--- src/rtl/serial_subtractor_4bit.sv ---
// serial_subtractor_4bit
//   Bit-serial 4-bit subtractor: d = a - b - b_in, one bit per clock through a
//   single registered borrow stage. start/done handshake lets control logic
//   time-share the datapath (one operation per 6 cycles).
//
//   Optional feature macro: SERIAL_SUB_OVF_EN (adds the signed-overflow port).
//
// Ports
//   clk    in   rising-edge clock
//   rst_n  in   asynchronous active-low reset
//   start  in   request pulse, sampled only while idle
//   a      in   [3:0] minuend, sampled with accepted start
//   b      in   [3:0] subtrahend, sampled with accepted start
//   b_in   in   borrow-in, sampled with accepted start
//   busy   out  high whenever an operation is in flight (state != IDLE)
//   done   out  one-cycle pulse, result valid
//   d      out  [3:0] difference mod 16, held until the next result
//   b_out  out  final borrow (a < b + b_in, unsigned)
//   ovf    out  signed overflow (only with SERIAL_SUB_OVF_EN)
module serial_subtractor_4bit (
  input  logic       clk,
  input  logic       rst_n,
  input  logic       start,
  input  logic [3:0] a,
  input  logic [3:0] b,
  input  logic       b_in,
  output logic       busy,
  output logic       done,
  output logic [3:0] d,
  output logic       b_out
`ifdef SERIAL_SUB_OVF_EN
  ,
  output logic       ovf
`endif
);

  typedef enum logic [1:0] {IDLE, SHIFT, DONE} state_t;

  state_t     state, state_nx;
  logic [3:0] a_sr, b_sr;
  logic [2:0] res;        // low three result bits collected so far
  logic       borrow;
  logic [1:0] cnt;
  logic       diff, borrow_nx, last;

  always_comb begin
    diff      = a_sr[0] ^ b_sr[0] ^ borrow;
    borrow_nx = (~a_sr[0] & b_sr[0]) | (~(a_sr[0] ^ b_sr[0]) & borrow);
    last      = (cnt == 2'd3);
  end

  always_comb begin
    state_nx = state;
    case (state)
      IDLE:    if (start) state_nx = SHIFT;
      SHIFT:   if (last)  state_nx = DONE;
      DONE:    state_nx = IDLE;
      default: state_nx = IDLE;
    endcase
  end

  always_ff @(posedge clk or negedge rst_n) begin
    if (!rst_n) state <= IDLE;
    else        state <= state_nx;
  end

  assign busy = (state != IDLE);
  assign done = (state == DONE);

  always_ff @(posedge clk or negedge rst_n) begin
    if (!rst_n) begin
      a_sr   <= '0;
      b_sr   <= '0;
      res    <= '0;
      borrow <= 1'b0;
      cnt    <= '0;
      d      <= '0;
      b_out  <= 1'b0;
`ifdef SERIAL_SUB_OVF_EN
      ovf    <= 1'b0;
`endif
    end else begin
      case (state)
        IDLE: if (start) begin
          a_sr   <= a;
          b_sr   <= b;
          borrow <= b_in;
          res    <= '0;
          cnt    <= '0;
        end
        SHIFT: begin
          a_sr   <= {1'b0, a_sr[3:1]};
          b_sr   <= {1'b0, b_sr[3:1]};
          res    <= {diff, res[2:1]};
          borrow <= borrow_nx;
          cnt    <= cnt + 2'd1;
          // Outputs only move on the final bit so partial sums never show.
          if (last) begin
            d     <= {diff, res};
            b_out <= borrow_nx;
`ifdef SERIAL_SUB_OVF_EN
            // On the last bit a_sr[0]/b_sr[0] are the operand sign bits and
            // diff is the result sign bit, so no extra sign flops are needed.
            ovf   <= (a_sr[0] ^ b_sr[0]) & (diff ^ a_sr[0]);
`endif
          end
        end
        default: ;
      endcase
    end
  end

endmodule

--- config.mk ---
export PLATFORM = asap7
export DESIGN_NAME = serial_subtractor_4bit
export DESIGN_NICKNAME = d
export VERILOG_FILES = /design/src/rtl/serial_subtractor_4bit.sv
export SDC_FILE = /design/constraint.sdc
export NUM_CORES = 1
export LEC_CHECK = 0
export ABC_AREA = 1
export BUFFER_PORTS_ARGS = -buffer_cell BUFx4_ASAP7_75t_R
export CORE_MARGIN = 1
export CORE_UTILIZATION = 52
export CORNER = TC
export DETAILED_ROUTE_END_ITERATION = 6
export PLACE_DENSITY = 0.75
export SYNTH_ARGS = -nofsm -noshare
export SYNTH_HDL_FRONTEND = slang
export SYNTH_SLANG_ARGS = --single-unit
export TNS_END_PERCENT = 100
--- constraint.sdc ---
# times in ps, capacitances in fF
create_clock -name clk -period 220 [get_ports clk]
set_clock_uncertainty 5 [all_clocks]
set_input_delay 33 -clock clk [delete_from_list [all_inputs] [get_ports clk]]
set_output_delay 33 -clock clk [all_outputs]
set_load 2 [all_outputs]
# ---- Word-level counts from Yosys, hierarchy flattened
# Cells that the tools add are included.
dict set report word_totals {
  in_bits 12
  output_inout_bits 7
  reg_bits 21
  word_cells 40
}
dict set report op_classes {
  mux 13
  bitwise_logic 7
  n_eq_ne 5
  add_sub_neg 1
  reduce_logical 6
}
# op count
set op_table {}
lappend op_table {{$pmux W4 S2} 2}
lappend op_table {{$mux W4} 2}
lappend op_table {{$pmux W2 S2} 2}
lappend op_table {{$mux W2} 3}
lappend op_table {{$pmux W3 S2} 1}
lappend op_table {{$reduce_and A2 Y1} 3}
lappend op_table {{$eq A2 B2 Y1 const B} 2}
lappend op_table {{$ne A2 B2 Y1 const B} 2}
lappend op_table {{$reduce_bool A2 Y1} 2}
lappend op_table {{$mux W3} 1}
lappend op_table {{$add A2 B1 Y2 const B} 1}
lappend op_table {{$and A1 B1 Y1} 2}
lappend op_table {{$eq A2 B1 Y1 const B} 1}
lappend op_table {{$logic_not A2 Y1} 1}
lappend op_table {{$not A1 Y1} 2}
lappend op_table {{$pmux W1 S2} 1}
lappend op_table {{$xor A1 B1 Y1} 2}
lappend op_table {{$mux W1} 1}
lappend op_table {{$or A1 B1 Y1} 1}

# ---- Depth between registers and ports, before layout
# Gate-level depths: netlist (run 1).
dict set report logic_depth {
  word_depth 5
  mapped_depth 6
  depth_no_buf 5
}

# ---- Worst setup path after synthesis (run 1)
# No wires, ideal clock.
dict set report synth_path {
  kind {register -> register}
  start {register state[0]}
  end {register b_sr[0]}
  n_path_buf 2
  setup_time_ps 22.4
  setup_slack_ps 8.3
  required_ps 192.6
  stages_incl_launch_ff 6
  t_arrival_ps 184.3
  synth_period_minus_slack_ps 211.7
  cell_sequence {DFFASRHQNx1 -> BUFx4f -> AOI21x1 -> BUFx6f -> OAI21x1 -> NAND2x2}
}
dict set report synth_via {
  elab_chain_len 3
  word_cells_on_any_way 6
  cone_classes {eq/ne: 2; mux: 1; reduce/logical: 3}
}
# item line_no
set synth_lines {}
lappend synth_lines {{from (decl)} 39} ;# state_t state, state_nx;
lappend synth_lines {{from (signal assigned)} 64} ;# else state <= state_nx;
lappend synth_lines {{$eq A2 B1 Y1 or $logic_not A2 Y1 (tied branches)} 83} ;# case (state)
lappend synth_lines {{$reduce_bool A2 Y1 (no line) or $ne A2 B2 Y1 (tied branches)} --}
lappend synth_lines {{$reduce_and A2 Y1 (no line)} --}
lappend synth_lines {{to (signal assigned)} 93} ;# b_sr <= {1'b0, b_sr[3:1]};
lappend synth_lines {{to (decl)} 40} ;# logic [3:0] a_sr, b_sr;
# Several ways; a longest one is shown, not always the timed one.
# A chain may end at the register's enable or synchronous reset.

# ---- Final worst setup path (run 1)
dict set report layout_path {
  start {register state[1]}
  end {output port done}
}
dict set report layout_via {
  elab_chain_len 1
}
# item line_no
set layout_lines {}
lappend layout_lines {{$eq A2 B2 Y1} 68} ;# assign done = (state == DONE);
lappend layout_lines {{to (decl)} 28} ;# output logic done,
# Every way passes these cells.

==> flow_summary.toml, run 1 <==
[placement]
place_congestion = 0.4677
dpl.cell_count = 212
port_buffers = 18
dp_hpwl_um = 244.1

[pwr]
combPwrFrac_pct = 64.1
vdd_ir_drop_max_mv = 24.76
p_per_area_mw_per_mm2 = 31730
seqPwrFrac_pct = 27.3
power.switching_uw = 340.8
clkPwrFrac_pct = 8.6
power_uw = 805.5
netSwitchingFraction_pct = 42.31
p_int_uw = 464.6
p_leak_nw = 19.29

[worst_hold_path]
min_path_type = "in2reg"

[layout]
nNetsFinal = 206
antenna_cells = 0
drive_gt1_share_pct = 36.98
area_growth_pct = 37.74
ff_latch_area_um2 = 7.961
finalNonFillerCells = 234
final_util_pct = 76.06
multiInputGateArea_um2 = 8.544
nFillCells = 166

[sta]
fin_crit_sh_pct = 104.7
slew-limit-headroom_pct = 71.94
fmax_ghz = 4.342
rsz0062_at_grt = "true"
setup_slack_ps = -10.32
maxSlewViolCount = 0
holdWs_ps = 16.49
hold_viol = 0
tightestPinTransition_ps = 89.79
fin_crit_ps = 230.3
setup_violations = 16
tns_ps = -86.11

[worst_setup_path]
rrSetupSlack_ps = -8
crit_required_ps = 182
cpMostUsedCell = "BUFx6f"
slowest_stage = "DFFASRHQNx1"
crit_path_start_kind = "register"
cp_max_fo = 4
critPathBufInv = 3
slowest_delay_ps = 69
worstPathCellList = "BUFx6f -> BUFx12f -> NOR2x2 -> BUFx6f"
critPathTopFamily = "flip-flops"
crit_path_end_kind = "output pin"
critPathKind = "reg2out"
cp.arrival_ps = 192

[route]
drc_errors = 0
wl_um = 339
wl_per_cell_um = 1.449
drtIter0Drc = 25
via_count = 1253
vias_per_cell = 5.355
ant_nets = 0
dr.pass1.iters = 2

[synth]
yosysSeqAreaShare_pct = 43.20
synth_area_per_cell_um2 = 0.1451
synthTopCellsByArea = "DFFASRHQNx1 43%, NAND2x1 7.1%, OAI21x1 7.0%, NAND2x2 6.3%, NOR3x1 6.1%"
yosysWarnings = 1
synth_top_area_share_pct = 43.20
synth_ff_type = "DFFASRHQNx1"
async_reset_ff_share_pct = 100.0
synth_cell_types = 24
synthesis.area_um2 = 18.43
synth_top_area_cell = "DFFASRHQNx1"
synth_most_common_cell = "INVx1"
ys_ff_latch = 21
synth_common_cells = "24 x INVx1, 21 x DFFASRHQNx1, 15 x NAND2x1"
synthCells = 127

[floorplan]
core_area_um2 = 33.37
fp.dieArea_um2 = 63.25
die_h_um = 7.953
rows = 21
io_pins = 19
fp.dieW_um = 7.953
initial_utilization_pct = 55.22

[global_routing]
grt_max_degree = 22
grt_pass1_wl_um = 576
grt_use_total_pct = 7.607
grt.overflow.total = 0
grt_pass1_vias = 1269

[clocking]
cts_buffers = 3
clock_latency_ps = 49
cts-htree-levels = 1
cts_sinks = 21
clk_pin_slew_worst_paths_ps = 39
root_buffer = "BUFx2"
cts_tree = "built"
clk_path_buf_depth = 2

[status]
violations = "negative setup slack"
status = "complete, but fails checks"

[job]
cap_violations = 0
==> layout by cell type, fill, tap and decap left out, drive strengths merged <==
master	netlist	layout
AND2	1	1
AND3	2	2
AO21	3	3
AOI21	8	8
BUF	5	50
DFFASRHQN	21	21
FA	1	1
INV	26	26
NAND2	23	23
NOR2	8	8
NOR3	7	7
OA21	1	1
OAI21	11	11
OAI22	3	3
OR2	5	5
OR3	1	1
TIEHI	1	21
==> worst register-to-register path, stage delays in order (launching register included) <==
cell         delay, ps
DFFASRHQNx1         68
BUFx6f              23
BUFx12f             18
INVx11               7
AOI21x1             28
BUFx6f              31
OAI21x1             17
NAND2x2             15
==> power by group through the flow <==
stage,logic [mW],clock network [mW],registers (mW)
2_1_floorplan,0.341,0,0.218
3_3_place_gp,0.419,0,0.223
3_5_place_dp,0.426,0,0.224
4_1_cts,0.512,0.0694,0.220
5_1_grt,0.539,0.0743,0.223
6_report,0.517,0.0693,0.220
==> cells by family after synthesis <==
| logic type | synth area share, % |
|---|---|
| AND/OR/NAND/NOR | 27.93 |
| AO/OA/AOI/OAI | 16.38 |
| buffers and inverters | 11.16 |
| other | 0.2373 |
| adder cells (fa/ha/maj) | 1.108 |
| flip-flops | 43.20 |
==> final cells by class <==
type	count	share of cell area (%)
multi-input cells	74	33.66
flip-flops and latches	21	31.36
repair buffers	46	19.76
inverters	26	5.112
well taps	42	4.825
tie cells	21	3.619
clock buffers	4	1.666
==> worst paths after layout <==
check | start | end | cells past startpoint
worst max-delay path | state[1] | done | 4
worst min-delay path | b[3] | b_sr[3] | 4
worst max register to register | state[1] | b_sr[2] | 7
worst min register to register | res[0] | res[0] | 1
max in group asynchronous | rst_n | a_sr[3] | 3
min in group asynchronous | rst_n | b_out | 3
==> layer usage <==
layer,track usage (%),routed length [um]
M5,2.620,14
M6,0,0
M3,15.86,175
M4,2.049,32
M7,0,0
M2,16.59,116
==> repair_timing <==
action                                 in CTS  in global routing
hold buffers                                4                  0
setup endpoints to repair                   6                 21
setup buffers                              12                  1
pin swaps                                   9                  3
gates cloned                                1                  0
endpoints found under the hold margin      23                  0
gates resized for setup                    17                  0
==> state kept, by name, summed over array words and instances (netlist names) <==
| signal | cells |
|---|---|
| a_sr | 4 |
| b_out | 1 |
| b_sr | 4 |
| borrow | 1 |
| cnt | 2 |
| d | 4 |
| res | 3 |
| state | 2 |
==> through the flow <==
stage	setup slack, ps	area (um2)
after floorplan	8.299	19.30
after global routing	-18.81	25.38
final	-10.32	25.38
after detailed placement	0.5436	22.66
after CTS	-10.81	25.30
after global placement	4.841	22.66
(Power assumes the default switching activity.)
==> run 2: changes to the inputs <==
==> constraint.sdc (replaced) <==
# times in ps, capacitances in fF
create_clock -name clk -period 220 [get_ports clk]
set_clock_uncertainty 5 [all_clocks]
set_input_delay 22 -clock clk [delete_from_list [all_inputs] [get_ports clk]]
set_output_delay 22 -clock clk [all_outputs]
set_load 2 [all_outputs]
==> run 2 against run 1 <==
  * The run still ends with negative setup slack unresolved
  * Global-route usage fell by 1.5 points
  * Combinational power fell by 4.3%
  * Routed wire length fell by 8.6%
  * Total power fell by 4.6%
  * Sequential power barely moved
  * Core utilization fell by 0.96 points
  * Register-to-register slack improved by 12 ps
  * Critical path type unchanged
  * Critical endpoint is now busy
  * Largest power group unchanged
==> flow_summary.toml, run 2 (synthesis results as in run 1) <==
[pwr]
clkPwrFrac_pct = 7.3
vdd_ir_drop_max_mv = 17.37
power.switching_uw = 337.4
p_leak_nw = 18.26
p_per_area_mw_per_mm2 = 30650
netSwitchingFraction_pct = 43.92
combPwrFrac_pct = 64.4
seqPwrFrac_pct = 28.3
power_uw = 768.2
p_int_uw = 430.8

[sta]
slew-limit-headroom_pct = 71.92
tns_ps = -1.810
setup_violations = 1
fin_crit_sh_pct = 100.8
fmax_ghz = 4.508
hold_viol = 0
tightestPinTransition_ps = 89.87
fin_crit_ps = 221.8
rsz0062_at_grt = "true"
maxSlewViolCount = 0
setup_slack_ps = -1.810
holdWs_ps = 2.999

[placement]
pre_cts_ws_ps = 4.955
dp_hpwl_um = 221.3
placed_area_um2 = 22.60
port_buffers = 18
dpl.cell_count = 212
place_congestion = 0.4826

[worst_hold_path]
min_path_type = "in2reg"

[floorplan]
io_pins = 19
fp.dieW_um = 7.953
die_h_um = 7.953
initial_utilization_pct = 55.22
fp.dieArea_um2 = 63.25
rows = 21
core_area_um2 = 33.37

[route]
drtIter0Drc = 22
via_count = 1242
wl_um = 310
dr.pass1.iters = 2
vias_per_cell = 5.241
drc_errors = 0
ant_nets = 0
wl_per_cell_um = 1.308

[clocking]
clk_path_buf_depth = 2
cts_buffers = 3
cts_tree = "built"
root_buffer = "BUFx2"
cts_sinks = 21
clock_latency_ps = 50
clk_pin_slew_worst_paths_ps = 42
cts-htree-levels = 1

[worst_setup_path]
slowest_delay_ps = 73
crit_path_end_kind = "output pin"
worstPathCellList = "BUFx3 -> BUFx6f -> NAND2x2 -> BUFx6f"
slowest_stage = "DFFASRHQNx1"
crit_path_start_kind = "register"
cp.arrival_ps = 195
crit_required_ps = 193
cpMostUsedCell = "BUFx6f"
critPathKind = "reg2out"
cp_max_fo = 2

[global_routing]
grt_max_degree = 22
grt.overflow.total = 0
grt_pass1_wl_um = 478
grt_use_total_pct = 6.113
grt_pass1_vias = 1165

[layout]
design_area_um2 = 25.06
mostFrequentLayoutCells = "24 x INVx1, 21 x DFFASRHQNx1, 21 x TIEHIx1"
area_growth_pct = 36.00
nNetsFinal = 209
antenna_cells = 0
drive_gt1_share_pct = 37.95
reg_top3 = "a_sr: 4 flops, b_sr: 4 flops, d: 4 flops"
final_common_cell = "INVx1"
final_util_pct = 75.10
finalNonFillerCells = 237

[job]
cap_violations = 0

[status]
status = "complete, but fails checks"
violations = "negative setup slack"
==> run 2: cell types whose count changed in the layout (fill, tap and decap cells not counted), sizes merged <==
cell / delta
INV: +1
BUF: +2
==> run 2: worst paths after layout <==
kind	startpoint	to	slack, ps	cells past startpoint
max	state[0]	busy	-2	4
min	b[0]	b_sr[0]	3	5
max reg2reg	state[1]	d[0]	4	6
min reg2reg	res[0]	res[0]	50	1
max in group asynchronous	rst_n	a_sr[2]	175	3
min in group asynchronous	rst_n	d[3]	6	3
==> run 2: critical path, delay by kind of cell, from the launching register on <==
family / cells / cell delay [ps]
simple gates: 1 / 10
buf+inv: 3 / 62
flops: 1 / 73
==> run 2: cell type report <==
| type | instances | area [um2] |
|---|---|---|
| multi-input cells | 74 | 8.544 |
| clock buffers | 3 | 0.2187 |
| well taps | 42 | 1.225 |
| inverters | 26 | 1.298 |
| flip-flops and latches | 21 | 7.961 |
| repair buffers | 49 | 4.811 |
| tie cells | 21 | 0.9185 |
| clock inverters | 1 | 0.08748 |
| fillers | 160 | 8.311 |
==> run 2: power by group through the flow <==
stage	Clock (mW)	Sequential, mW	Combinational (mW)
after floorplan	0	0.218	0.341
after global placement	0	0.224	0.417
after detailed placement	0	0.224	0.420
after CTS	0.0554	0.218	0.464
after global routing	0.0592	0.220	0.516
final	0.0558	0.218	0.495
==> run 2: routing by layer <==
layer  wire length (um)  global-route usage (%)  up-vias
M1                    -                       -      500
M2                  115                   13.42      669
M3                  162                   12.34       59
M4                   24                   1.913       14
M5                    9                   2.337        0
M6                    0                       0        0
M7                    0                       0        -
==> run 2: repair_timing <==
action                                  CTS  global route
pin swaps                                 1             0
endpoints found under the setup margin    2             9
hold endpoints to repair                 23             1
setup buffers                             5            10
cloned                                    0             1
hold buffers                              4             1
gates resized for setup                   9             1
==> run 3: changes to the inputs <==
--- a/config.mk
+++ b/config.mk
@@ -12,6 +12,7 @@
 export CORNER = TC
 export DETAILED_ROUTE_END_ITERATION = 6
 export PLACE_DENSITY = 0.75
+export SKIP_CTS_REPAIR_TIMING = 1
 export SYNTH_ARGS = -nofsm -noshare
 export SYNTH_HDL_FRONTEND = slang
 export SYNTH_SLANG_ARGS = --single-unit
==> run 3 against run 2 <==
  * The run still ends with negative setup slack unresolved
  * Hold slack gained 1.4 ps
  * Cell area increased by 1.6%
  * Clock power is 1% lower
  * Core utilization grew 1.2 points
  * Sequential power about the same
  * Sequential cell count unchanged
  * Sequential share of layout area shrank 0.49 points
==> flow_summary.toml, run 3 (synthesis results as in run 1) <==
[global_routing]
grt.overflow.total = 0
grt_use_total_pct = 5.860
m4_usage_pct = 1.913
grt_pass1_wl_um = 456
grt_max_degree = 22
grt_pass1_vias = 1102
m2_usage_pct = 13.29
grt.m3_usage_pct = 11.34
busiest_layer = "M2"

[clocking]
cts-htree-levels = 1
clk_path_buf_depth = 2
cts_tree = "built"
root_buffer = "BUFx2"
cts_buffers = 3
clk_pin_slew_worst_paths_ps = 38
clock_latency_ps = 50
cts_sinks = 21

[floorplan]
initial_utilization_pct = 55.22
fp.dieArea_um2 = 63.25
io_pins = 19
fp.dieW_um = 7.953
core_area_um2 = 33.37
die_h_um = 7.953
rows = 21

[sta]
hold_viol = 0
tns_ps = -43.17
fmax_ghz = 4.329
setup_violations = 8
fin_crit_ps = 231.0
holdWs_ps = 4.423
tightestPinTransition_ps = 90.03
maxSlewViolCount = 0
rsz0062_at_grt = "true"
fin_crit_sh_pct = 105.0
setup_slack_ps = -10.97
slew-limit-headroom_pct = 71.87

[pwr]
vdd_ir_drop_max_mv = 19.48
p_leak_nw = 18.43
p_per_area_mw_per_mm2 = 31260

[worst_setup_path]
worstReg2RegStart = "state[0]"
worstPathCellList = "BUFx3 -> BUFx6f -> NAND2x2 -> BUFx6f"
rr_endpoint = "b_sr[0]"
critPathKind = "reg2out"
critPathBufInv = 3
crit_path_end_kind = "output pin"
crit_required_ps = 193
slowest_stage = "DFFASRHQNx1"
reg2regPathDepth = 7
slowest_delay_ps = 78
critPathTopFamily = "flip-flops"
crit_path_start_kind = "register"
cpMostUsedCell = "BUFx6f"
critical_path_depth = 4
rrSetupSlack_ps = -9
cp.arrival_ps = 204
cp_max_fo = 4

[status]
violations = "negative setup slack"
status = "complete, but fails checks"

[placement]
dp_hpwl_um = 221.3
pre_cts_ws_ps = 4.955
port_buffers = 18
place_congestion = 0.4826
dpl.cell_count = 212

[route]
vias_per_cell = 5.272
ant_nets = 0
dr_wl_m3_um = 179
wl_per_cell_um = 1.406
dr.pass1.iters = 2
drtIter0Drc = 13
via_count = 1260
drc_errors = 0
wl_um = 336
drt-m2-wl_um = 116
wl_m4_um = 27

[worst_hold_path]
holdPathStages = 4
min_path_type = "in2reg"
worstHoldStart = "b[3]"
holdPathEnd = "b_sr[3]"

[layout]
final_util_pct = 76.28
final_common_cell = "INVx1"
mostFrequentLayoutCells = "24 x INVx1, 22 x BUFx3, 21 x DFFASRHQNx1, 21 x TIEHIx1, 16 x BUFx4"
reg_top3 = "a_sr: 4 flops, b_sr: 4 flops, d: 4 flops"
ff_latch_area_um2 = 7.961
multiInputGateArea_um2 = 8.690
finalNonFillerCells = 239
nNetsFinal = 211
area_growth_pct = 38.13
drive_gt1_share_pct = 38.58
antenna_cells = 0
nFillCells = 160

[job]
cap_violations = 0
## run 3: power by group
group	switching (mW)	leakage (nW)	internal, mW
Sequential	0.0405	3.49	0.180
Clock	0.0388	0.307	0.0164
Combinational	0.269	14.6	0.251
Total	0.348	18.4	0.447
## run 3: final cells by class
cell class / count / share of cell area [%]
multi-input combinational: 74 / 34.14
sequential: 21 / 31.27
timing repair buffer: 51 / 19.87
inverter: 26 / 5.097
tap: 42 / 4.811
tie: 21 / 3.608
clock buffer: 3 / 0.8591
clock inverter: 1 / 0.3436
## run 3: how the worst max path moves through the flow
stage               startpoint  endpoint  slack (ps)
finish                state[0]      busy         -11
global route          state[0]      busy         -16
CTS                   state[0]      done         -46
detailed placement    state[1]   b_sr[2]           5
global placement      state[1]   b_sr[1]           9
floorplan             state[0]   b_sr[0]           8
## run 3: layer usage
| layer | vias to the layer above | part of all wire (%) |
|---|---|---|
| M7 | - | 0 |
| M6 | 0 | 0 |
| M5 | 2 | 3.6 |
| M4 | 17 | 8.0 |
| M3 | 69 | 53 |
| M2 | 670 | 35 |
| M1 | 502 | - |
## run 3: per-stage QoR
step	power [mW]	area (um2)
6_report	0.7957	25.46
3_5_place_dp	0.6446	22.60
5_1_grt	0.8223	25.46
2_1_floorplan	0.5592	19.30
3_3_place_gp	0.6404	22.60
4_1_cts	0.6971	22.91
## run 3: worst reg2reg max path: cells and delay by family (launching register included)
family / cells / stage delay (ps)
and+or+nand+nor: 2 / 29
buffers and inverters: 4 / 85
DFF: 1 / 78
AOI/OAI and AO/OA: 1 / 17
